The PDK used here is ASAP7 with modified .lib files: the timing, capacitance and power values were changed, while the .lef, .gds and wire RC files are unchanged. All results below are for the modified .lib, and differ from what the original PDK gives.

===== src/rtl/replay_ctrl.sv =====
// Record/playback controller: stores UART rx bytes into framed DPRAM and replays frames to tx.
// Optional `REPLAY_ABORT_KEY_EN: a key press while loading/sending aborts the replay.
module replay_ctrl #(
    parameter int ADDR_W     = 13,
    parameter int FRAME_LEN  = 96,
    parameter int NUM_FRAMES = 4,
    parameter int FIDX_W     = 2,
    parameter int PERIOD_CYC = 50_000_000
) (
    input  logic              clk,
    input  logic              reset,
    input  logic              key_flag,
    input  logic              key_state,
    input  logic [1:0]        mode,
    input  logic [FIDX_W-1:0] frame_sel,
    input  logic              rx_done,
    input  logic              tx_done,
    output logic              wea,
    output logic [ADDR_W-1:0] addra,
    output logic [ADDR_W-1:0] addrb,
    output logic              send_en,
    output logic              busy,
    output logic              frame_done,
    output logic              led,
    output logic              overrun
);

    typedef enum logic [1:0] {
        IDLE = 2'd0,
        LOAD = 2'd1,
        SEND = 2'd2
    } state_t;

    localparam int CNT_W = (FRAME_LEN > 1) ? $clog2(FRAME_LEN) : 1;
    localparam int PER_W = (PERIOD_CYC > 1) ? $clog2(PERIOD_CYC) : 1;

    localparam logic [ADDR_W-1:0] ADDRA_LAST  = ADDR_W'(NUM_FRAMES * FRAME_LEN - 1);
    localparam logic [ADDR_W-1:0] FRAME_LEN_A = ADDR_W'(FRAME_LEN);
    localparam logic [CNT_W-1:0]  TX_LAST     = CNT_W'(FRAME_LEN - 1);
    localparam logic [PER_W-1:0]  PER_LAST    = PER_W'(PERIOD_CYC - 1);

    state_t              state_q, state_d;
    logic [ADDR_W-1:0]   addrA_q, addrA_d;
    logic [ADDR_W-1:0]   addrB_q, addrB_d;
    logic [CNT_W-1:0]    txCnt_q, txCnt_d;
    logic [PER_W-1:0]    perCnt_q, perCnt_d;
    logic [FIDX_W-1:0]   fidx_q, fidx_d;
    logic [1:0]          modeLat_q, modeLat_d;
    logic                armed_q, armed_d;
    logic                sendEn_q, sendEn_d;
    logic                frameDone_q, frameDone_d;
    logic                led_q, led_d;
    logic                overrun_q, overrun_d;

    logic                keyPress;
    logic                tick;
    logic                inIdle;
    logic                keyTrig;
    logic                trigger;
    logic                abortReq;
    logic [FIDX_W-1:0]   fselSafe;
    logic [ADDR_W-1:0]   frameBase;

    // State register; every register returns to its reset value on a synchronous reset.
    always_ff @(posedge clk) begin
        if (reset) begin
            state_q     <= IDLE;
            addrA_q     <= '0;
            addrB_q     <= '0;
            txCnt_q     <= '0;
            perCnt_q    <= '0;
            fidx_q      <= '0;
            modeLat_q   <= '0;
            armed_q     <= 1'b0;
            sendEn_q    <= 1'b0;
            frameDone_q <= 1'b0;
            led_q       <= 1'b0;
            overrun_q   <= 1'b0;
        end else begin
            state_q     <= state_d;
            addrA_q     <= addrA_d;
            addrB_q     <= addrB_d;
            txCnt_q     <= txCnt_d;
            perCnt_q    <= perCnt_d;
            fidx_q      <= fidx_d;
            modeLat_q   <= modeLat_d;
            armed_q     <= armed_d;
            sendEn_q    <= sendEn_d;
            frameDone_q <= frameDone_d;
            led_q       <= led_d;
            overrun_q   <= overrun_d;
        end
    end

    // Periodic mode: the key only arms the tick source, the tick then fires each frame.
    always_comb begin
        keyPress  = key_flag && !key_state;
        inIdle    = (state_q == IDLE);
        tick      = armed_q && (perCnt_q == PER_LAST);
        keyTrig   = keyPress && !(inIdle && (mode == 2'd1));
        trigger   = keyTrig || tick;
`ifdef REPLAY_ABORT_KEY_EN
        abortReq  = keyPress && !inIdle;
`else
        abortReq  = 1'b0;
`endif
        fselSafe  = (32'(frame_sel) >= NUM_FRAMES) ? '0 : frame_sel;
        frameBase = ADDR_W'(fidx_q) * FRAME_LEN_A;
    end

    always_comb begin
        state_d     = state_q;
        addrA_d     = addrA_q;
        addrB_d     = addrB_q;
        txCnt_d     = txCnt_q;
        perCnt_d    = perCnt_q;
        fidx_d      = fidx_q;
        modeLat_d   = modeLat_q;
        armed_d     = armed_q;
        sendEn_d    = (state_q == SEND);
        frameDone_d = 1'b0;
        led_d       = led_q ^ tick;
        overrun_d   = overrun_q;

        if (rx_done) begin
            addrA_d = (addrA_q == ADDRA_LAST) ? '0 : addrA_q + 1'b1;
        end

        case (state_q)
            IDLE: begin
                if (mode != 2'd1) begin
                    armed_d = 1'b0;
                end else if (keyPress) begin
                    armed_d = 1'b1;
                end
                if (trigger) begin
                    state_d   = LOAD;
                    fidx_d    = fselSafe;
                    modeLat_d = mode;
                end
            end
            LOAD: begin
                if (abortReq) begin
                    state_d = IDLE;
                    armed_d = 1'b0;
                end else begin
                    if (trigger) begin
                        overrun_d = 1'b1;
                    end
                    addrB_d = frameBase;
                    txCnt_d = '0;
                    state_d = SEND;
                end
            end
            SEND: begin
                if (abortReq) begin
                    state_d = IDLE;
                    armed_d = 1'b0;
                end else begin
                    if (trigger) begin
                        overrun_d = 1'b1;
                    end
                    if (tx_done) begin
                        addrB_d = addrB_q + 1'b1;
                        txCnt_d = txCnt_q + 1'b1;
                        if (txCnt_q == TX_LAST) begin
                            frameDone_d = 1'b1;
                            if ((modeLat_q == 2'd2) && (32'(fidx_q) < NUM_FRAMES - 1)) begin
                                fidx_d  = fidx_q + 1'b1;
                                state_d = LOAD;
                            end else begin
                                state_d = IDLE;
                            end
                        end
                    end
                end
            end
            default: begin
                state_d = IDLE;
            end
        endcase

        // The counter restarts from zero on every fresh arming.
        if (armed_q && armed_d) begin
            perCnt_d = tick ? '0 : perCnt_q + 1'b1;
        end else begin
            perCnt_d = '0;
        end
    end

    assign wea        = rx_done;
    assign addra      = addrA_q;
    assign addrb      = addrB_q;
    assign send_en    = sendEn_q;
    assign busy       = (state_q != IDLE);
    assign frame_done = frameDone_q;
    assign led        = led_q;
    assign overrun    = overrun_q;

endmodule

===== config.mk =====
export PLATFORM = asap7
export DESIGN_NAME = replay_ctrl
export DESIGN_NICKNAME = d
export VERILOG_FILES = /design/src/rtl/replay_ctrl.sv
export SDC_FILE = /design/constraint.sdc
export NUM_CORES = 1
export LEC_CHECK = 0
export BC_NLDM_LIB_FILES = /design/modified/asap7sc7p5t_AO_RVT_FF_nldm_211120.lib /design/modified/asap7sc7p5t_INVBUF_RVT_FF_nldm_220122.lib /design/modified/asap7sc7p5t_OA_RVT_FF_nldm_211120.lib /design/modified/asap7sc7p5t_SIMPLE_RVT_FF_nldm_211120.lib /design/modified/asap7sc7p5t_SEQ_RVT_FF_nldm_220123.lib
export BUFFER_PORTS_ARGS = -buffer_cell BUFx4_ASAP7_75t_R
export CAP_MARGIN = 25
export CORE_UTILIZATION = 64
export CORNER = BC
export CTS_CLUSTER_DIAMETER = 40
export DETAILED_ROUTE_END_ITERATION = 10
export PLACE_DENSITY = 0.94
export SYNTH_ARGS = -nofsm -noshare
export SYNTH_HDL_FRONTEND = slang
export SYNTH_SLANG_ARGS = --single-unit

===== constraint.sdc =====
# times in ps, capacitances in fF
create_clock -name clk -period 260 [get_ports clk]
set_clock_uncertainty 5 [all_clocks]
set_input_delay 13 -clock clk [delete_from_list [all_inputs] [get_ports clk]]
set_output_delay 13 -clock clk [all_outputs]
set_load 2 [all_outputs]

===== asap7_excerpts/config.mk =====
# Some lines of asap7/config.mk
# A value set with ?= is a default, which the design's own settings replace.
export DONT_USE_CELLS          = *x1p*_ASAP7* *xp*_ASAP7*
export DONT_USE_CELLS          += SDF* ICG*
export IO_PLACER_H             ?= M4
export IO_PLACER_V             ?= M5
export MIN_ROUTING_LAYER       ?= M2
export MIN_CLK_ROUTING_LAYER   ?= M4
export MAX_ROUTING_LAYER       ?= M7

===== asap7_excerpts/tech.lef =====
# Some lines of asap7/lef/asap7_tech_1x_201209.lef
LAYER M1
  TYPE ROUTING ;
  DIRECTION VERTICAL ;
  PITCH 0.036 ;
  WIDTH 0.018 ;
END M1
LAYER M2
  TYPE ROUTING ;
  DIRECTION HORIZONTAL ;
  WIDTH 0.018 ;
  PITCH 0.045 0.036 ;
END M2
LAYER M3
  TYPE ROUTING ;
  DIRECTION VERTICAL ;
  PITCH 0.036 ;
  WIDTH 0.018 ;
END M3
LAYER M4
  TYPE ROUTING ;
  DIRECTION HORIZONTAL ;
  PITCH 0.048 ;
  WIDTH 0.024 ;
END M4
LAYER M5
  TYPE ROUTING ;
  DIRECTION VERTICAL ;
  PITCH 0.048 ;
  WIDTH 0.024 ;
END M5
LAYER M6
  TYPE ROUTING ;
  DIRECTION HORIZONTAL ;
  PITCH 0.064 ;
  WIDTH 0.032 ;
END M6
LAYER M7
  TYPE ROUTING ;
  DIRECTION VERTICAL ;
  PITCH 0.064 ;
  WIDTH 0.032 ;
  TYPE ROUTING ;
  DIRECTION VERTICAL ;
END M7
# Some lines of asap7/lef/asap7sc7p5t_28_R_1x_220121a.lef
SITE asap7sc7p5t
  CLASS CORE ;
  SIZE 0.054 BY 0.270 ;
END asap7sc7p5t

===== asap7_excerpts/setRC.tcl =====
# Some lines of asap7/setRC.tcl
# kohm/um and fF/um, for estimates until the routed wires are extracted.
set_layer_rc -layer M2 -resistance 4.62311E-02 -capacitance 1.84542E-01
set_layer_rc -layer M3 -resistance 3.63251E-02 -capacitance 1.53955E-01
set_layer_rc -layer M4 -resistance 2.03083E-02 -capacitance 1.89434E-01
set_layer_rc -layer M5 -resistance 1.93005E-02 -capacitance 1.71593E-01
set_layer_rc -layer M6 -resistance 1.18619E-02 -capacitance 1.76146E-01
set_layer_rc -layer M7 -resistance 1.25311E-02 -capacitance 1.47030E-01
set_wire_rc -signal -resistance 3.23151E-02 -capacitance 1.73323E-01
set_wire_rc -clock -resistance 5.13971E-02 -capacitance 1.44549E-01

===== asap7_excerpts/modified/cells.lib =====
/* Modified .lib (not the original ASAP7 values) */
/* An excerpt, not the whole library; the values are the modified ones that the flow read. It holds,
   for a selection of cell families, the type with the most instances after synthesis of run 1. It
   also covers part of the worst setup path after synthesis of run 1. Some of that path's arcs have
   their delay table, with only the index points near the path's slews and loads. The other tables
   are samples, cut to their first index points. Units and nominal conditions, the same in each
   file, are given once. Other cells, attributes and tables are omitted. */
/* /design/modified/asap7sc7p5t_AO_RVT_FF_nldm_211120.lib (modified) */
library (asap7sc7p5t_AO_RVT_FF_nldm_211120) {
  delay_model : table_lookup;
  capacitive_load_unit (1,ff);
  leakage_power_unit : "1pW";
  time_unit : "1ps";
  voltage_unit : "1V";
  nom_voltage : 0.77;
  lu_table_template (delay_template_7x7_x1) {
    variable_1 : input_net_transition;
    variable_2 : total_output_net_capacitance;
  }
  cell (AO21x1_ASAP7_75t_R) {
    area : 0.08748;
    leakage_power () {
      value : 178.793;
    }
    pin (Y) {
      direction : output;
      function : "(A1 * A2) + (B)";
      timing () {
        related_pin : "A1";
        timing_sense : positive_unate;
        timing_type : combinational;
        cell_rise (delay_template_7x7_x1) {
          index_1 ("5, 10");
          index_2 ("0.72, 1.44");
          values ( \
            "9.35218, 11.0775", \
            "10.0181, 11.7462" \
          );
        }
      }
    }
    pin (A1) {
      direction : input;
      capacitance : 0.669609;
      rise_capacitance : 0.669609;
      fall_capacitance : 0.660525;
    }
    pin (A2) {
      direction : input;
      capacitance : 0.684907;
      rise_capacitance : 0.684907;
      fall_capacitance : 0.684721;
    }
    pin (B) {
      direction : input;
      capacitance : 0.68522;
      rise_capacitance : 0.676963;
      fall_capacitance : 0.68522;
    }
  }
}
/* /design/modified/asap7sc7p5t_INVBUF_RVT_FF_nldm_220122.lib (modified) */
library (asap7sc7p5t_INVBUF_RVT_FF_nldm_211120) {
  lu_table_template (delay_template_7x7_x1) {
    variable_1 : input_net_transition;
    variable_2 : total_output_net_capacitance;
  }
  cell (BUFx2_ASAP7_75t_R) {
    area : 0.0729;
    leakage_power () {
      value : 175.697;
    }
    pin (Y) {
      direction : output;
      function : "A";
    }
    pin (A) {
      direction : input;
      capacitance : 0.450093;
      rise_capacitance : 0.450093;
      fall_capacitance : 0.449831;
    }
  }
  cell (BUFx6f_ASAP7_75t_R) {
    area : 0.1458;
    pin (Y) {
      direction : output;
      function : "A";
      timing () {
        related_pin : "A";
        timing_sense : positive_unate;
        timing_type : combinational;
        cell_fall (delay_template_7x7_x1) {
          index_1 ("5, 10, 20");
          index_2 ("2.88, 5.76, 11.52, 23.04");
          values ( \
            "9.56292, 10.9003, 13.1476, 17.1344", \
            "10.9594, 12.287, 14.5509, 18.5296", \
            "13.4813, 14.8295, 17.0519, 21.0284" \
          );
        }
      }
    }
    pin (A) {
      direction : input;
      capacitance : 1.03986;
      rise_capacitance : 1.03986;
      fall_capacitance : 1.0371;
    }
  }
  cell (INVx1_ASAP7_75t_R) {
    area : 0.04374;
    leakage_power () {
      value : 54.4691;
    }
    pin (Y) {
      direction : output;
      function : "!A";
      timing () {
        related_pin : "A";
        timing_sense : negative_unate;
        timing_type : combinational;
        cell_rise (delay_template_7x7_x1) {
          index_1 ("5, 10, 20");
          index_2 ("0.72, 1.44");
          values ( \
            "4.99362, 6.89237", \
            "6.41468, 8.50924", \
            "8.42575, 11.208" \
          );
        }
      }
    }
    pin (A) {
      direction : input;
      capacitance : 0.731576;
      rise_capacitance : 0.731535;
      fall_capacitance : 0.731576;
    }
  }
}
/* /design/modified/asap7sc7p5t_OA_RVT_FF_nldm_211120.lib (modified) */
library (asap7sc7p5t_OA_RVT_FF_nldm_211120) {
  lu_table_template (delay_template_7x7_x1) {
    variable_1 : input_net_transition;
    variable_2 : total_output_net_capacitance;
  }
  power_lut_template (power_template_7x7_x1) {
    variable_1 : input_transition_time;
    variable_2 : total_output_net_capacitance;
  }
  cell (OAI21x1_ASAP7_75t_R) {
    area : 0.11664;
    leakage_power () {
      value : 198.717;
    }
    pin (Y) {
      direction : output;
      function : "(!A1 * !A2) + (!B)";
      timing () {
        related_pin : "A1";
        timing_sense : negative_unate;
        timing_type : combinational;
        cell_rise (delay_template_7x7_x1) {
          index_1 ("5, 10, 20");
          index_2 ("0.72, 1.44");
          values ( \
            "4.57446, 5.72402", \
            "5.47771, 6.60924", \
            "6.98514, 8.3847" \
          );
        }
      }
      internal_power () {
        related_pin : "B";
        when : "(!A1 * A2)";
        rise_power (power_template_7x7_x1) {
          index_1 ("5, 10");
          index_2 ("0.72, 1.44");
          values ( \
            "0.416948, 0.42501", \
            "0.407289, 0.412154" \
          );
        }
      }
    }
    pin (A1) {
      direction : input;
      capacitance : 1.15247;
      rise_capacitance : 1.15247;
      fall_capacitance : 1.13918;
    }
    pin (A2) {
      direction : input;
      capacitance : 1.0034;
      rise_capacitance : 1.00218;
      fall_capacitance : 1.0034;
    }
    pin (B) {
      direction : input;
      capacitance : 1.28237;
      rise_capacitance : 1.28179;
      fall_capacitance : 1.28237;
    }
  }
}
/* /design/modified/asap7sc7p5t_SIMPLE_RVT_FF_nldm_211120.lib (modified) */
library (asap7sc7p5t_SIMPLE_RVT_FF_nldm_250407) {
  lu_table_template (delay_template_7x7) {
    variable_1 : input_net_transition;
    variable_2 : total_output_net_capacitance;
  }
  power_lut_template (power_template_7x7) {
    variable_1 : input_transition_time;
    variable_2 : total_output_net_capacitance;
  }
  cell (AND2x4_ASAP7_75t_R) {
    area : 0.1458;
    pin (Y) {
      direction : output;
      function : "(A * B)";
      timing () {
        related_pin : "B";
        timing_sense : positive_unate;
        timing_type : combinational;
        cell_rise (delay_template_7x7) {
          index_1 ("5, 10, 20");
          index_2 ("2.88, 5.76, 11.52");
          values ( \
            "13.6277, 16.0488, 20.2351", \
            "15.0411, 17.4584, 21.6446", \
            "17.542, 19.9736, 24.1583" \
          );
        }
      }
    }
    pin (A) {
      direction : input;
      capacitance : 1.33138;
      rise_capacitance : 1.33138;
      fall_capacitance : 1.3047;
    }
    pin (B) {
      direction : input;
      capacitance : 1.28301;
      rise_capacitance : 1.28074;
      fall_capacitance : 1.28301;
    }
  }
  cell (AND3x1_ASAP7_75t_R) {
    area : 0.08748;
    cell_leakage_power : 108.975;
    leakage_power () {
      value : 108.975;
    }
    pin (Y) {
      direction : output;
      function : "(A * B * C)";
      internal_power () {
        related_pin : "C";
        rise_power (power_template_7x7) {
          index_1 ("5, 10");
          index_2 ("0.72, 1.44, 2.88");
          values ( \
            "0.423686, 0.435192, 0.449076", \
            "0.411193, 0.422575, 0.436502" \
          );
        }
      }
    }
    pin (A) {
      direction : input;
      capacitance : 0.77092;
      rise_capacitance : 0.769858;
      fall_capacitance : 0.77092;
    }
    pin (B) {
      direction : input;
      capacitance : 0.722687;
      rise_capacitance : 0.722687;
      fall_capacitance : 0.709506;
    }
    pin (C) {
      direction : input;
      capacitance : 0.761592;
      rise_capacitance : 0.761592;
      fall_capacitance : 0.747504;
    }
  }
  cell (NAND2x1_ASAP7_75t_R) {
    area : 0.08748;
    cell_leakage_power : 100.771;
    leakage_power () {
      value : 100.771;
    }
    pin (Y) {
      direction : output;
      function : "(!A) + (!B)";
      timing () {
        related_pin : "A";
        timing_sense : negative_unate;
        timing_type : combinational;
        cell_rise (delay_template_7x7) {
          index_1 ("5, 10");
          index_2 ("0.72, 1.44");
          values ( \
            "4.34277, 5.46403", \
            "5.26063, 6.38859" \
          );
        }
      }
    }
    pin (A) {
      direction : input;
      capacitance : 1.04661;
      rise_capacitance : 1.04661;
      fall_capacitance : 1.01395;
    }
    pin (B) {
      direction : input;
      capacitance : 1.04813;
      rise_capacitance : 1.04657;
      fall_capacitance : 1.04813;
    }
  }
  cell (NOR2x1_ASAP7_75t_R) {
    area : 0.08748;
    cell_leakage_power : 100.462;
    leakage_power () {
      value : 100.462;
    }
    pin (Y) {
      direction : output;
      function : "(!A * !B)";
      timing () {
        related_pin : "A";
        timing_sense : negative_unate;
        timing_type : combinational;
        cell_rise (delay_template_7x7) {
          index_1 ("5, 10");
          index_2 ("0.72, 1.44");
          values ( \
            "4.8051, 6.14292", \
            "5.6682, 7.04872" \
          );
        }
      }
    }
    pin (A) {
      direction : input;
      capacitance : 1.12212;
      rise_capacitance : 1.08433;
      fall_capacitance : 1.12212;
    }
    pin (B) {
      direction : input;
      capacitance : 1.13732;
      rise_capacitance : 1.13732;
      fall_capacitance : 1.1353;
    }
  }
  cell (OR3x1_ASAP7_75t_R) {
    area : 0.08748;
    cell_leakage_power : 151.438;
    leakage_power () {
      value : 151.438;
    }
    pin (Y) {
      direction : output;
      function : "(A) + (B) + (C)";
    }
    pin (A) {
      direction : input;
      capacitance : 0.503345;
      rise_capacitance : 0.503345;
      fall_capacitance : 0.5024;
    }
    pin (B) {
      direction : input;
      capacitance : 0.472154;
      rise_capacitance : 0.463124;
      fall_capacitance : 0.472154;
    }
    pin (C) {
      direction : input;
      capacitance : 0.497626;
      rise_capacitance : 0.487536;
      fall_capacitance : 0.497626;
    }
  }
  cell (OR4x1_ASAP7_75t_R) {
    area : 0.10206;
    pin (Y) {
      direction : output;
      function : "(A) + (B) + (C) + (D)";
      timing () {
        related_pin : "B";
        timing_sense : positive_unate;
        timing_type : combinational;
        cell_fall (delay_template_7x7) {
          index_1 ("5, 10");
          index_2 ("0.72, 1.44");
          values ( \
            "15.9041, 17.8358", \
            "16.5395, 18.4661" \
          );
        }
      }
      timing () {
        related_pin : "C";
        timing_sense : positive_unate;
        timing_type : combinational;
        cell_fall (delay_template_7x7) {
          index_1 ("5, 10, 20");
          index_2 ("0.72, 1.44");
          values ( \
            "16.7574, 18.6886", \
            "17.3559, 19.2782", \
            "18.5398, 20.4597" \
          );
        }
      }
    }
    pin (A) {
      direction : input;
      capacitance : 0.505836;
      rise_capacitance : 0.505836;
      fall_capacitance : 0.504643;
    }
    pin (B) {
      direction : input;
      capacitance : 0.472507;
      rise_capacitance : 0.463651;
      fall_capacitance : 0.472507;
    }
    pin (C) {
      direction : input;
      capacitance : 0.471497;
      rise_capacitance : 0.461743;
      fall_capacitance : 0.471497;
    }
    pin (D) {
      direction : input;
      capacitance : 0.485441;
      rise_capacitance : 0.474836;
      fall_capacitance : 0.485441;
    }
  }
  cell (OR5x1_ASAP7_75t_R) {
    area : 0.11664;
    pin (Y) {
      direction : output;
      function : "(A) + (B) + (C) + (D) + (E)";
      timing () {
        related_pin : "A";
        timing_sense : positive_unate;
        timing_type : combinational;
        cell_fall (delay_template_7x7) {
          index_1 ("10, 20");
          index_2 ("0.72, 1.44");
          values ( \
            "17.2995, 19.4313", \
            "18.981, 21.1124" \
          );
        }
      }
    }
    pin (A) {
      direction : input;
      capacitance : 0.436852;
      rise_capacitance : 0.436852;
      fall_capacitance : 0.435386;
    }
    pin (B) {
      direction : input;
      capacitance : 0.402308;
      rise_capacitance : 0.393535;
      fall_capacitance : 0.402308;
    }
    pin (C) {
      direction : input;
      capacitance : 0.400765;
      rise_capacitance : 0.391566;
      fall_capacitance : 0.400765;
    }
    pin (D) {
      direction : input;
      capacitance : 0.401078;
      rise_capacitance : 0.391164;
      fall_capacitance : 0.401078;
    }
    pin (E) {
      direction : input;
      capacitance : 0.43247;
      rise_capacitance : 0.421925;
      fall_capacitance : 0.43247;
    }
  }
  cell (XNOR2x2_ASAP7_75t_R) {
    area : 0.16038;
    cell_leakage_power : 263.964;
    leakage_power () {
      value : 263.964;
    }
    pin (Y) {
      direction : output;
      function : "(A * B) + (!A * !B)";
    }
    pin (A) {
      direction : input;
      capacitance : 0.995661;
      rise_capacitance : 0.989764;
      fall_capacitance : 0.995661;
    }
    pin (B) {
      direction : input;
      capacitance : 0.933193;
      rise_capacitance : 0.933193;
      fall_capacitance : 0.84476;
    }
  }
  cell (XOR2x2_ASAP7_75t_R) {
    area : 0.16038;
    pin (Y) {
      direction : output;
      function : "(A * !B) + (!A * B)";
      timing () {
        related_pin : "B";
        timing_sense : non_unate;
        timing_type : combinational;
        cell_rise (delay_template_7x7) {
          index_1 ("5, 10, 20");
          index_2 ("1.44, 2.88");
          values ( \
            "14.9665, 16.6159", \
            "15.997, 17.6512", \
            "17.8619, 19.5147" \
          );
        }
      }
    }
    pin (A) {
      direction : input;
      capacitance : 0.91616;
      rise_capacitance : 0.845221;
      fall_capacitance : 0.91616;
    }
    pin (B) {
      direction : input;
      capacitance : 0.995201;
      rise_capacitance : 0.995201;
      fall_capacitance : 0.989184;
    }
  }
}
/* /design/modified/asap7sc7p5t_SEQ_RVT_FF_nldm_220123.lib (modified) */
library (asap7sc7p5t_SEQ_RVT_FF_nldm_220123) {
  lu_table_template (delay_template_7x7) {
    variable_1 : input_net_transition;
    variable_2 : total_output_net_capacitance;
  }
  power_lut_template (passive_power_template_7x1) {
    variable_1 : input_transition_time;
  }
  cell (DFFHQNx1_ASAP7_75t_R) {
    area : 0.2916;
    leakage_power () {
      value : 204.949;
    }
    pin (QN) {
      direction : output;
      function : "IQN";
      timing () {
        related_pin : "CLK";
        timing_sense : non_unate;
        timing_type : rising_edge;
        cell_fall (delay_template_7x7) {
          index_1 ("5, 10, 20");
          index_2 ("2.88, 5.76");
          values ( \
            "21.1984, 25.717", \
            "21.9784, 26.4965", \
            "23.3605, 27.8801" \
          );
        }
      }
    }
    pin (CLK) {
      direction : input;
      capacitance : 0.412388;
      rise_capacitance : 0.408785;
      fall_capacitance : 0.412388;
      internal_power () {
        when : "(!D * !QN)";
        fall_power (passive_power_template_7x1) {
          index_1 ("5, 10");
          values ( \
            "0.744537, 0.738527" \
          );
        }
      }
    }
    pin (D) {
      direction : input;
      capacitance : 0.490866;
      rise_capacitance : 0.490866;
      fall_capacitance : 0.489212;
    }
    ff (IQN,IQNN) {
      clocked_on : "CLK";
      next_state : "!D";
    }
  }
}

Results with the modified .lib:
Word-level counts from Yosys, hierarchy flattened
Index checks and enable logic that the tools add are counted.
- memory bits (writable): 0
- bits in latches: 0
- output and inout bits: 32
- register bits after elaboration: 70
- ROM bits: 0
- logic and storage cells: 75
- input bits: 10
- memories kept: 0
- multiply operators: 1
- shifts and indexed selects: 0
- equality and inequality tests: 12
- $add $sub $neg: 5
- muxes and demuxes: 19
- div/mod/pow operators: 0
- bitwise logic cells: 4
- order comparisons: 1
- reduce and logical (&&, ||, !) cells: 21
- operators by type and width (kind ; count):
    adder 13 x 1 -> 13 bit (second input constant) ; 2
    adder 26 x 1 -> 26 bit (second input constant) ; 1
    equality test 26 bit (second input constant) ; 1
    two-way mux 13 bit ; 2
    case mux 13 bit (2 select lines) ; 1
    two-way mux 2 bit ; 7
    case mux 7 bit (2 select lines) ; 1
    equality test 13 x 9 -> 1 bit (second input constant) ; 1
    adder 7 x 1 -> 7 bit (second input constant) ; 1
    equality test 7 bit (second input constant) ; 1
    two-way mux 7 bit ; 1
    logical AND 1 bit ; 6
    inequality test 2 x 1 -> 1 bit (second input constant) ; 3
    case mux 2 bit (3 select lines) ; 1
    AND reduction 2 bit ; 3
    nonzero test 2 bit ; 3
    OR reduction 3 bit ; 2
    two-way mux 1 bit ; 5
    AND reduction 5 bit ; 1
    equality test 2 x 1 -> 1 bit (second input constant) ; 2
    equality test 2 bit (second input constant) ; 2
    multiplier 2 x 2 -> 4 bit (second input constant) ; 1
    inequality test 2 bit (second input constant) ; 2
    case mux 2 bit (2 select lines) ; 1
    9 further kinds ; 12

Logic depth before layout (Yosys ltp)
Gate-level depths: netlist of run 1.
- word-level depth: 8
- depth in mapped cells: 8
- mapped depth without buffers: 5

Worst setup path after synthesis of run 1
Ideal clock, no wire load.
- path type: register to register
- start: register perCnt_q[0]
- end: register perCnt_q[20]
- cell stages (with the launch flop): 9
- slack: 110.0 ps
- arrival time: 137.4 ps
- period minus slack after synthesis: 150.0 ps
- cell sequence: DFFHQNx1 OR5x1 BUFx6f OR4x1 BUFx6f OR4x1 BUFx6f XOR2x2 AND2x4
- word-level cells in the longest chain between the ends: 3
- ends and longest elaborated chain (item ; RTL line ; text):
    from (decl) ; 46 ; logic [PER_W-1:0] perCnt_q, perCnt_d;
    from (signal assigned) ; 84 ; perCnt_q <= perCnt_d;
    branches (longest 3 deep; another with adder 26 x 1 -> 26 bit) ; n/a ;
Several ways; the timed one is not identified.
A chain may end at the register's enable or synchronous reset.

Worst setup path after layout of run 1
- start: register state_q[0]
- end: register txCnt_q[2]
- word-level cells in the longest chain between the ends: 3
- ends and longest elaborated chain (item ; RTL line ; text):
    from (decl) ; 42 ; state_t state_q, state_d;
    from (signal assigned) ; 80 ; state_q <= state_d;
    equality test 2 bit or equality test 2 x 1 -> 1 bit (tied branches) ; 129 ; case (state_q)
    inequality test 2 bit (no source line) or nonzero test 2 bit (tied branches) ; n/a ;
    AND reduction 2 bit (no source line) ; n/a ;
    to (signal assigned) ; 83 ; txCnt_q <= txCnt_d;
    to (decl) ; 45 ; logic [CNT_W-1:0] txCnt_q, txCnt_d;
Parallel ways exist; a longest one is shown, timed or not.

Cells and area after synthesis of run 1, for the excerpt's cell types
- cells by type (cell type ; count ; total area (µm²)):
    DFFHQNx1 ; 70 ; 20.412
    INVx1 ; 48 ; 2.100
    AND3x1 ; 36 ; 3.149
    AO21x1 ; 25 ; 2.187
    NAND2x1 ; 22 ; 1.925
    OR3x1 ; 22 ; 1.925
    OAI21x1 ; 19 ; 2.216
    BUFx2 ; 13 ; 0.948
    OR5x1 ; 10 ; 1.166
    XNOR2x2 ; 9 ; 1.443
    OR4x1 ; 9 ; 0.919
    NOR2x1 ; 8 ; 0.700
    XOR2x2 ; 7 ; 1.123
    BUFx6f ; 7 ; 1.021
    AND2x4 ; 3 ; 0.437
    types not in the excerpt (23) ; 90 ; 10.352
    all cells ; 398 ; 52.021

Worst setup path after synthesis of run 1, arc by arc
Ideal clock, no wire load.
- path type: register to register
- launch clock arrival: 0.0 ps
- arc by arc (cell type ; pins ; transitions ; slew at the input (ps) ; output load (fF) ; arc delay (ps)):
    DFFHQNx1 ; CLK to QN ; rise to fall ; 0.0 ; 3.76 ; 21.8
    OR5x1 ; A to Y ; fall to fall ; 14.7 ; 1.04 ; 19.0
    BUFx6f ; A to Y ; fall to fall ; 8.8 ; 4.58 ; 11.4
    OR4x1 ; B to Y ; fall to fall ; 6.0 ; 1.04 ; 16.9
    BUFx6f ; A to Y ; fall to fall ; 7.8 ; 4.47 ; 11.1
    OR4x1 ; C to Y ; fall to fall ; 5.9 ; 1.04 ; 17.7
    BUFx6f ; A to Y ; fall to fall ; 7.8 ; 7.52 ; 12.4
    XOR2x2 ; B to Y ; fall to rise ; 8.0 ; 1.28 ; 15.4
    AND2x4 ; B to Y ; rise to rise ; 5.4 ; 0.49 ; 11.7
- arrival time: 137.4 ps
- required time: 247.4 ps
- slack: 110.0 ps

Results with the modified .lib:
==> flow_summary_export.csv, run 1 <==
group,metric,value,unit
global_routing,grt-ovfl-total,0,
synth,synth.cell_area,52.0,um2
critical_path,slowest_stage,"AND2x2",
cells_and_area,area_growth_syn_to_layout,10.3,%
drt,wire_per_inst,1.68,um
critical_path,worstSetupPathType,"flop to flop",
critical_path,worstPathCellList,"INVx1, OR3x1, AND2x2, AO32x1, AND2x2",
drt,drtPass1Iterations,4,
global_routing,use_m3,18.7,%
cells_and_area,final_util,71.8,%
die,dieWidth,11.0,um
global_routing,grt_usage,8.87,%
timing,drv_slew,0,
die,dieArea,121,um2
power_and_ir_drop,switchingPower,268,uW
clock_network,clk_path_buf_depth,2,
synth,synth_cell_type_count,38,
timing,finalCritPeriodShare,62.8,%
drt,wl,844,um
timing,finalHoldViolations,0,
global_routing,m4_usage,2.78,%
clock_network,insertion_delay,34,ps
drt,wl_m2,305,um
timing,finalSetupViolCount,0,
global_routing,use_m2,17.8,%
timing,slew_headroom,80.5,%
power_and_ir_drop,intPower,617,uW
synth,synth_cells,398,
clock_network,htreeDepth,3,
power_and_ir_drop,seqPwrFrac,54.1,%
timing,tightest_slew,62.5,ps
clock_network,numCtsBuffers,9,
power_and_ir_drop,vdd_ir_drop_max,5600,uV
die,core-area,79.9,um2
critical_path,critPathRequiredTime,286,ps
drt,wl_m3,444,um
clock_network,post_cts.repair.setup_buffers,0,
status,status,"completed",
timing,rsz0062_at_grt,"no",
synth,synth_nets,408,
drt,vias,3526,
cells_and_area,drive_gt1_share,33.0,%
place,portBuffers,41,
die,die_y,11.0,um
clock_network,cts-root-buf,"BUFx2",
power_and_ir_drop,combinationalPowerShare,25.2,%
drt,drt.antenna.violating_nets,0,
critical_path,critPathMostFrequentCell,"AND2x2",
critical_path,crit_family,"simple AND/OR/NAND/NOR gates",
place,gp_congestion,0.545,
die,rows,33,
clock_network,cts_tree,"done",
timing,fin_tns_setup,0,ps
job,cap_viol_max_count,0,
global_routing,grt_pass1_wl,1.43,mm
drt,drc,0,
power_and_ir_drop,clkPwrFrac,20.7,%
drt,routed_via_density,7.01,
clock_network,clock_sinks,70,
power_and_ir_drop,p_leak,62.9,nW
power_and_ir_drop,switching_share,30.3,%
die,start_util,65.1,%
place,hpwl,633,um
synth,yosysWarnings,1,
synth,ys_seq_area_share,39.2,%
synth,ys_ff_latch,70,
clock_network,clk_pin_slew,18,ps
global_routing,grt_pass1_vias,3342,
drt,initialDrtViolationCount,101,
synth,async_reset_ff_share,0,%
critical_path,crit_arrival,190,ps
die,ios,42,
critical_path,path_buf_inv,1,
global_routing,grt_max_degree,25,
power_and_ir_drop,power_density,15400,nW/um2
timing,fin_crit,163,ps
min_path,holdCritPathClass,"primary input to flop",
cells_and_area,fin_nets,442,
synth,syn_avg_cell_area,0.131,um2
critical_path,worstPathMaxFanout,11,
critical_path,worstSetupStartpointType,"flop",
timing,clock.fmax,6120,MHz
drt,wl_m4,64,um
critical_path,crit_path_max_incr_delay,33,ps
critical_path,cp-end-kind,"flop",
cells_and_area,diodes,0,
synth,synth_top_flop_cell,"DFFHQNx1",
global_routing,top_usage_layer,"M3",
==> power by group through the flow <==
stage | sequential [mW] | combinational [mW] | clock, mW
after floorplan | 0.478 | 0.201 | 0
after global placement | 0.495 | 0.218 | 0
after detailed placement | 0.494 | 0.220 | 0
after CTS | 0.479 | 0.222 | 0.183
after global routing | 0.480 | 0.230 | 0.195
final | 0.479 | 0.223 | 0.183
==> placed cells by master (no fill, tap or decap), types with 6 or more instances in the layout <==
| cell | netlist | final |
|---|---|---|
| AND2x2 | 20 | 20 |
| AND3x1 | 36 | 36 |
| AO21x1 | 25 | 25 |
| AOI211x1 | 7 | 7 |
| AOI21x1 | 6 | 6 |
| BUFx2 | 13 | 16 |
| BUFx4 | 0 | 41 |
| DFFHQNx1 | 70 | 70 |
| INVx1 | 48 | 48 |
| INVx2 | 2 | 6 |
| NAND2x1 | 22 | 22 |
| NOR2x1 | 8 | 8 |
| OA211x2 | 8 | 8 |
| OAI21x1 | 19 | 19 |
| OR2x2 | 15 | 15 |
| OR3x1 | 22 | 22 |
| OR4x1 | 9 | 9 |
| OR5x1 | 10 | 10 |
| XNOR2x2 | 9 | 9 |
| XOR2x2 | 7 | 7 |
==> repair_timing <==
item,CTS,global route
setup endpoints to repair,0,0
hold buffers,3,1
hold endpoints to repair,9,1
resized for setup,0,0
==> worst reg2reg max path, stage delays in order (launching register included) <==
cell      delay (ps)
DFFHQNx1          31
INVx1             22
OR3x1             32
AND2x2            37
AO32x1            21
AND2x2            13
==> flip-flops by register name, indices dropped and copies added, names as in the netlist, 2 cells and up <==
signal,count
state_q,2
addrb,13
perCnt_q,26
modeLat_q,2
addra,13
txCnt_q,7
fidx_q,2
==> metal layers <==
layer  vias up  part of all wire, %
M6           0                    0
M5           0                  3.6
M1        1429                    -
M3         172                   53
M4          41                  7.6
M7           -                    0
M2        1884                   36
==> Yosys cell counts (7+ instances only) <==
library cell / number / area share, %
AND2x2: 20 / 3.4
AND3x1: 36 / 6.1
AO21x1: 25 / 4.2
AOI211x1: 7 / 2.4
BUFx2: 13 / 1.8
BUFx6f: 7 / 2.0
DFFHQNx1: 70 / 39
INVx1: 48 / 4.0
NAND2x1: 22 / 3.7
NOR2x1: 8 / 1.3
OA211x2: 8 / 1.8
OAI21x1: 19 / 4.3
OR2x2: 15 / 2.5
OR3x1: 22 / 3.7
OR4x1: 9 / 1.8
OR5x1: 10 / 2.2
XNOR2x2: 9 / 2.8
XOR2x2: 7 / 2.2
==> kinds of logic (layout without fill, tap and decap cells) <==
group | count (synthesis) | count (layout) | share of synthesized area (%)
buf+inv | 73 | 112 | 8.60
xor+xnor | 16 | 16 | 4.93
simple gates | 159 | 159 | 28.6
compound gates | 80 | 80 | 18.6
flops | 70 | 70 | 39.2
==> worst paths after layout <==
kind / start / to / slack, ps / depth (start not counted)
setup reg to reg: state_q[0]$_SDFFE_PP0P_ / txCnt_q[2]$_SDFFE_PP0P_ / 97 / 5
hold / removal: key_flag / armed_q$_SDFF_PP0_ / 3 / 4
setup / recovery: state_q[0]$_SDFFE_PP0P_ / txCnt_q[2]$_SDFFE_PP0P_ / 97 / 5
hold reg to reg: addrb[11]$_SDFFE_PP0P_ / addrb[11]$_SDFFE_PP0P_ / 16 / 1
==> through the flow <==
step | hold WS, ps | setup WS, ps | instances | cell area, um2 | power (mW)
2_1_floorplan | 13.7 | 110 | 398 | 52.0 | 0.679
3_3_place_gp | 15.4 | 103 | 483 | 56.0 | 0.713
3_5_place_dp | 15.9 | 101 | 483 | 56.0 | 0.714
4_1_cts | 1.52 | 99.7 | 502 | 57.3 | 0.883
5_1_grt | 0.0592 | 94.3 | 503 | 57.4 | 0.905
6_report | 2.77 | 96.7 | 503 | 57.4 | 0.885
==> area by class of cell <==
class | instances | area [um2]
sequential | 70 | 20.4
timing repair buffer | 46 | 4.56
clock buffer | 12 | 0.875
inverter | 50 | 2.22
fill | 413 | 22.5
tap | 66 | 1.92
clock inverter | 4 | 0.233
multi-input combinational | 255 | 27.1
Note: power is estimated with default switching activity, not from simulation.
==> run 2: changes to the inputs <==
- CORE_UTILIZATION: 64 -> 59
- PLACE_DENSITY: 0.94 -> 0.88
- clock period: 260 -> 160 ps (I/O delays scaled with it)
Results with the modified .lib:
==> run 2 against run 1 <==
  * Core utilization fell by 3.1 points
  * Clock power rose by 74%
  * Hold slack improved by 1.6 ps
  * First-iteration DRC count fell by 47%
==> flow_summary_export.csv, run 2 (synthesis results as in run 1) <==
group,metric,value,unit
status,status,"completed",
critical_path,slowest_stage,"OR4x2",
drt,drc,0,
global_routing,m4_usage,3.07,%
clock_network,cts_tree,"done",
global_routing,top_usage_layer,"M3",
cells_and_area,multi_input_comb_area,27.1,um2
cells_and_area,regMostFlops,"perCnt_q",
clock_network,cts-root-buf,"BUFx2",
global_routing,grt_max_degree,21,
clock_network,clk_pin_slew,21,ps
clock_network,clk_path_buf_depth,2,
power_and_ir_drop,p_leak,66.4,nW
global_routing,grt-ovfl-total,0,
place,gp_congestion,0.583,
cells_and_area,area_growth_syn_to_layout,13.3,%
critical_path,critPathRequiredTime,189,ps
die,dieArea,130,um2
cells_and_area,nFillCells,422,
place,portBuffers,41,
global_routing,grt_pass1_wl,1.53,mm
drt,vias,3601,
global_routing,grt_usage,9.20,%
drt,routed_via_density,6.89,
power_and_ir_drop,vdd_ir_drop_max,8290,uV
die,core-area,85.8,um2
power_and_ir_drop,power_density,25200,nW/um2
drt,initialDrtViolationCount,54,
job,cap_viol_max_count,0,
place,hpwl,675,um
cells_and_area,final_cells,523,
timing,fin_crit,151,ps
timing,finalCritPeriodShare,94.6,%
global_routing,grt_pass1_vias,3519,
cells_and_area,final_cell_mix,"70 x DFFHQNx1, 48 x INVx1, 41 x BUFx4",
timing,fin_tns_setup,0,ps
die,rows,34,
drt,drtPass1Iterations,4,
timing,rsz0062_at_grt,"no",
critical_path,worstSetupPathType,"flop to flop",
die,start_util,60.7,%
die,dieWidth,11.4,um
clock_network,insertion_delay,35,ps
critical_path,worstPathCellList,"OR5x1, OR2x2, OR4x2, AND2x4, AND2x2",
critical_path,crit_arrival,180,ps
critical_path,reg2reg_slack,9,ps
critical_path,path_buf_inv,0,
place,dp.cells,496,
critical_path,crit_path_max_incr_delay,29,ps
cells_and_area,regArea,20.4,um2
critical_path,crit_family,"simple AND/OR/NAND/NOR gates",
critical_path,worstPathMaxFanout,20,
drt,wl,900,um
cells_and_area,drive_gt1_share,35.6,%
drt,drt.antenna.violating_nets,0,
critical_path,worstSetupStartpointType,"flop",
global_routing,use_m2,19.2,%
clock_network,numCtsBuffers,9,
timing,finalSetupViolCount,0,
timing,drv_slew,0,
cells_and_area,fin_nets,460,
drt,wire_per_inst,1.72,um
timing,clock.fmax,6600,MHz
cells_and_area,final_common_cell,"DFFHQNx1",
cells_and_area,diodes,0,
clock_network,htreeDepth,3,
min_path,holdCritPathClass,"primary input to flop",
timing,tightest_slew,40.7,ps
timing,slew_headroom,87.3,%
cells_and_area,largest_reg_flops,26,
clock_network,clock_sinks,70,
critical_path,cp-end-kind,"flop",
global_routing,use_m3,19.2,%
die,ios,42,
clock_network,post_cts.repair.setup_buffers,0,
timing,finalHoldViolations,0,
die,die_y,11.4,um
-- run 2: cell types whose count changed in the layout (fill, tap and decap cells not counted) --
cell	delta
INVx2	-1
INVx4	+4
BUFx2	+4
BUFx3	+11
-- run 2: what timing repair did --
action                                 4_1_cts  5_1_grt
endpoints found under the hold margin       12        0
resized for setup                            0        0
hold buffers                                11        0
-- run 2: power by group --
| group | leakage, nW | internal (mW) | switching [mW] | total, mW |
|---|---|---|---|---|
| logic | 49.3 | 0.193 | 0.202 | 0.395 |
| registers | 15.7 | 0.727 | 0.0446 | 0.772 |
| clock network | 1.39 | 0.0930 | 0.225 | 0.318 |
-- run 2: cell type report --
cell class / count / share of cell area [%]
Clock buffer: 9 / 1.11
Clock inverter: 7 / 0.890
Inverter: 50 / 3.76
Multi-Input combinational cell: 255 / 46.0
Sequential cell: 70 / 34.6
Tap cell: 68 / 3.36
Timing Repair Buffer: 64 / 10.2
-- run 2: stage by stage --
stage	instance area [um2]	total power [mW]	worst slack [ps]	hold slack, ps	util (%)
final	59.0	1.49	8.58	4.40	68.8
after detailed placement	57.0	1.18	14.1	15.7	66.4
after global routing	59.0	1.52	6.90	2.21	68.8
after floorplan	52.0	1.10	10.0	8.68	-
after CTS	59.0	1.48	11.6	3.00	68.8
after global placement	57.0	1.18	16.8	15.5	66.4
-- run 2: metal layers --
| metal | part of all wire, % | vias up | wire length (um) |
|---|---|---|---|
| M1 | - | 1465 | - |
| M3 | 51 | 189 | 463 |
| M4 | 6.7 | 40 | 60 |
| M5 | 4.2 | 0 | 38 |
| M2 | 38 | 1907 | 338 |
| M7 | 0 | - | 0 |
| M6 | 0 | 0 | 0 |
-- run 2: worst min-delay path, stage by stage --
cell	delay [ps]
BUFx4	13
AND3x1	10
AO21x1	9
AO211x2	9
-- run 2: final timing paths --
| check | cells after the start | end | startpoint |
|---|---|---|---|
| setup / recovery | 5 | perCnt_q[14]$_SDFF_PP0_ | perCnt_q[0]$_SDFF_PP0_ |
| hold / removal | 4 | fidx_q[0]$_SDFFE_PP0P_ | frame_sel[0] |
| setup reg to reg | 5 | perCnt_q[14]$_SDFF_PP0_ | perCnt_q[0]$_SDFF_PP0_ |
| hold reg to reg | 1 | addrb[11]$_SDFFE_PP0P_ | addrb[11]$_SDFFE_PP0P_ |
==> run 3: changes to the inputs <==
- clock period: 160 -> 150 ps (I/O delays scaled with it)
Results with the modified .lib:
==> run 3 against run 2 <==
  * Hold slack worse by 1.5 ps
  * Count of clock-buffer cells in the layout grew 3
  * Maximum frequency is 2.2% higher
  * Non-clock buffer count grew 9
==> flow_summary_export.csv, run 3 (synthesis results as in run 1) <==
group,metric,value,unit
global_routing,grt_pass1_vias,3540,
critical_path,worstSetupPathType,"flop to flop",
place,dp.cells,501,
cells_and_area,nFillCells,421,
clock_network,clk_pin_slew,19,ps
status,status,"completed",
critical_path,path_buf_inv,2,
cells_and_area,fin_area,60.4,um2
global_routing,grt_usage,8.97,%
global_routing,grt-ovfl-total,0,
global_routing,grt_max_degree,21,
cells_and_area,multi_input_comb_area,27.1,um2
clock_network,cts_resized,0,
die,core-area,85.8,um2
die,rows,34,
critical_path,cp-end-kind,"flop",
power_and_ir_drop,p_leak,70.7,nW
drt,drt.antenna.violating_nets,0,
power_and_ir_drop,vdd_ir_drop_max,8610,uV
timing,tightest_slew,43.6,ps
drt,drc,0,
min_path,hold_start,"frame_sel[0]",
timing,fin_crit,148,ps
timing,holdWs,2.88,ps
cells_and_area,diodes,0,
timing,finalCritPeriodShare,98.8,%
timing,setup_slack,1.82,ps
clock_network,insertion_delay,36,ps
timing,finalSetupViolCount,0,
critical_path,worstSetupStartpointType,"flop",
timing,clock.fmax,6750,MHz
drt,wl_m4,69,um
clock_network,clock_sinks,70,
timing,rsz0062_at_grt,"no",
critical_path,slowest_stage,"OR4x2",
critical_path,crit_arrival,173,ps
place,hpwl,666,um
cells_and_area,regArea,20.4,um2
critical_path,crit_path_max_incr_delay,25,ps
clock_network,htreeDepth,3,
critical_path,critPathRequiredTime,175,ps
critical_path,worstPathMaxFanout,5,
timing,slew_headroom,86.4,%
critical_path,crit_family,"simple AND/OR/NAND/NOR gates",
place,portBuffers,41,
drt,drtPass1Iterations,4,
drt,wl,896,um
cells_and_area,final_cell_mix,"70 x DFFHQNx1, 48 x INVx1, 41 x BUFx4",
cells_and_area,drive_gt1_share,36.7,%
place,gp_congestion,0.573,
critical_path,worstPathCellList,"OR4x1, OR4x1, OR4x2, BUFx3, AO21x1, AOI211x1, BUFx2",
drt,initialDrtViolationCount,95,
place,dp_worst_setup_slack,10.6,ps
die,start_util,60.7,%
min_path,holdCritPathClass,"primary input to flop",
drt,wire_per_inst,1.69,um
cells_and_area,regMostFlops,"perCnt_q",
drt,vias,3663,
critical_path,r2r_start,"perCnt_q[15]$_SDFF_PP0_",
clock_network,cts-root-buf,"BUFx2",
die,die_y,11.4,um
clock_network,cts_tree,"done",
critical_path,crit_start,"perCnt_q[15]$_SDFF_PP0_",
drt,wl_m3,476,um
clock_network,clk_path_buf_depth,2,
clock_network,numCtsBuffers,9,
cells_and_area,area_growth_syn_to_layout,16.1,%
cells_and_area,final_cells,531,
global_routing,grt_pass1_wl,1.50,mm
die,ios,42,
cells_and_area,largest_reg_flops,26,
timing,drv_slew,0,
timing,fin_tns_setup,0,ps
drt,routed_via_density,6.90,
drt,wl_m2,325,um
die,dieArea,130,um2
cells_and_area,final_common_cell,"DFFHQNx1",
cells_and_area,fin_nets,469,
timing,finalHoldViolations,0,
die,dieWidth,11.4,um
place,placed_cell_area,57.4,um2
job,cap_viol_max_count,0,
critical_path,critPathMostFrequentCell,"OR4x1",
power_and_ir_drop,power_density,28600,nW/um2
run 3: tightest hold or removal path: cells and delay by family:
kind,cells,cell delay (ps)
AOI/OAI and AO/OA,2,18
buffers and inverters,1,13
and+or+nand+nor,1,10
run 3: metrics by stage:
stage	utilization, %	total power, mW
after floorplan	-	1.18
after global placement	67.0	1.25
after detailed placement	67.0	1.25
after CTS	70.0	1.73
after global routing	70.4	1.77
final	70.4	1.73
run 3: cell type report:
type                            instances  share of cell area (%)
Inverter                               50                    3.67
Clock buffer                           12                    2.66
Tap cell                               68                    3.28
Clock inverter                          3                   0.386
Multi-Input combinational cell        255                    44.9
Sequential cell                        70                    33.8
Timing Repair Buffer                   73                    11.3
run 3: report_power, final:
| part | total [mW] | leakage, nW | switching (mW) | internal, mW |
|---|---|---|---|---|
| logic | 0.410 | 52.1 | 0.209 | 0.201 |
| registers | 0.826 | 15.7 | 0.0500 | 0.776 |
| clock network | 0.494 | 3.00 | 0.232 | 0.262 |
| total | 1.73 | 70.7 | 0.490 | 1.24 |
run 3: final timing paths:
check | end | slack, ps | depth (start not counted)
worst max register to register | modeLat_q[0]$_SDFFE_PP0P_ | 2 | 7
worst min register to register | addrb[11]$_SDFFE_PP0P_ | 16 | 1
worst min-delay path | fidx_q[0]$_SDFFE_PP0P_ | 3 | 4
worst max-delay path | modeLat_q[0]$_SDFFE_PP0P_ | 2 | 7
run 3: what timing repair did:
action                                  4_1_cts  5_1_grt
endpoints found under the setup margin        0        2
setup buffers                                 0        4
hold buffers                                 11        0
endpoints found under the hold margin        11        0
run 3: metal layers:
layer	up-vias	track usage, %	part of all wire (%)
M5	0	2.75	2.7
M1	1482	-	-
M2	1963	18.1	36
M4	34	2.91	7.7
M3	184	19.6	53
M6	0	0	0
M7	-	0	0
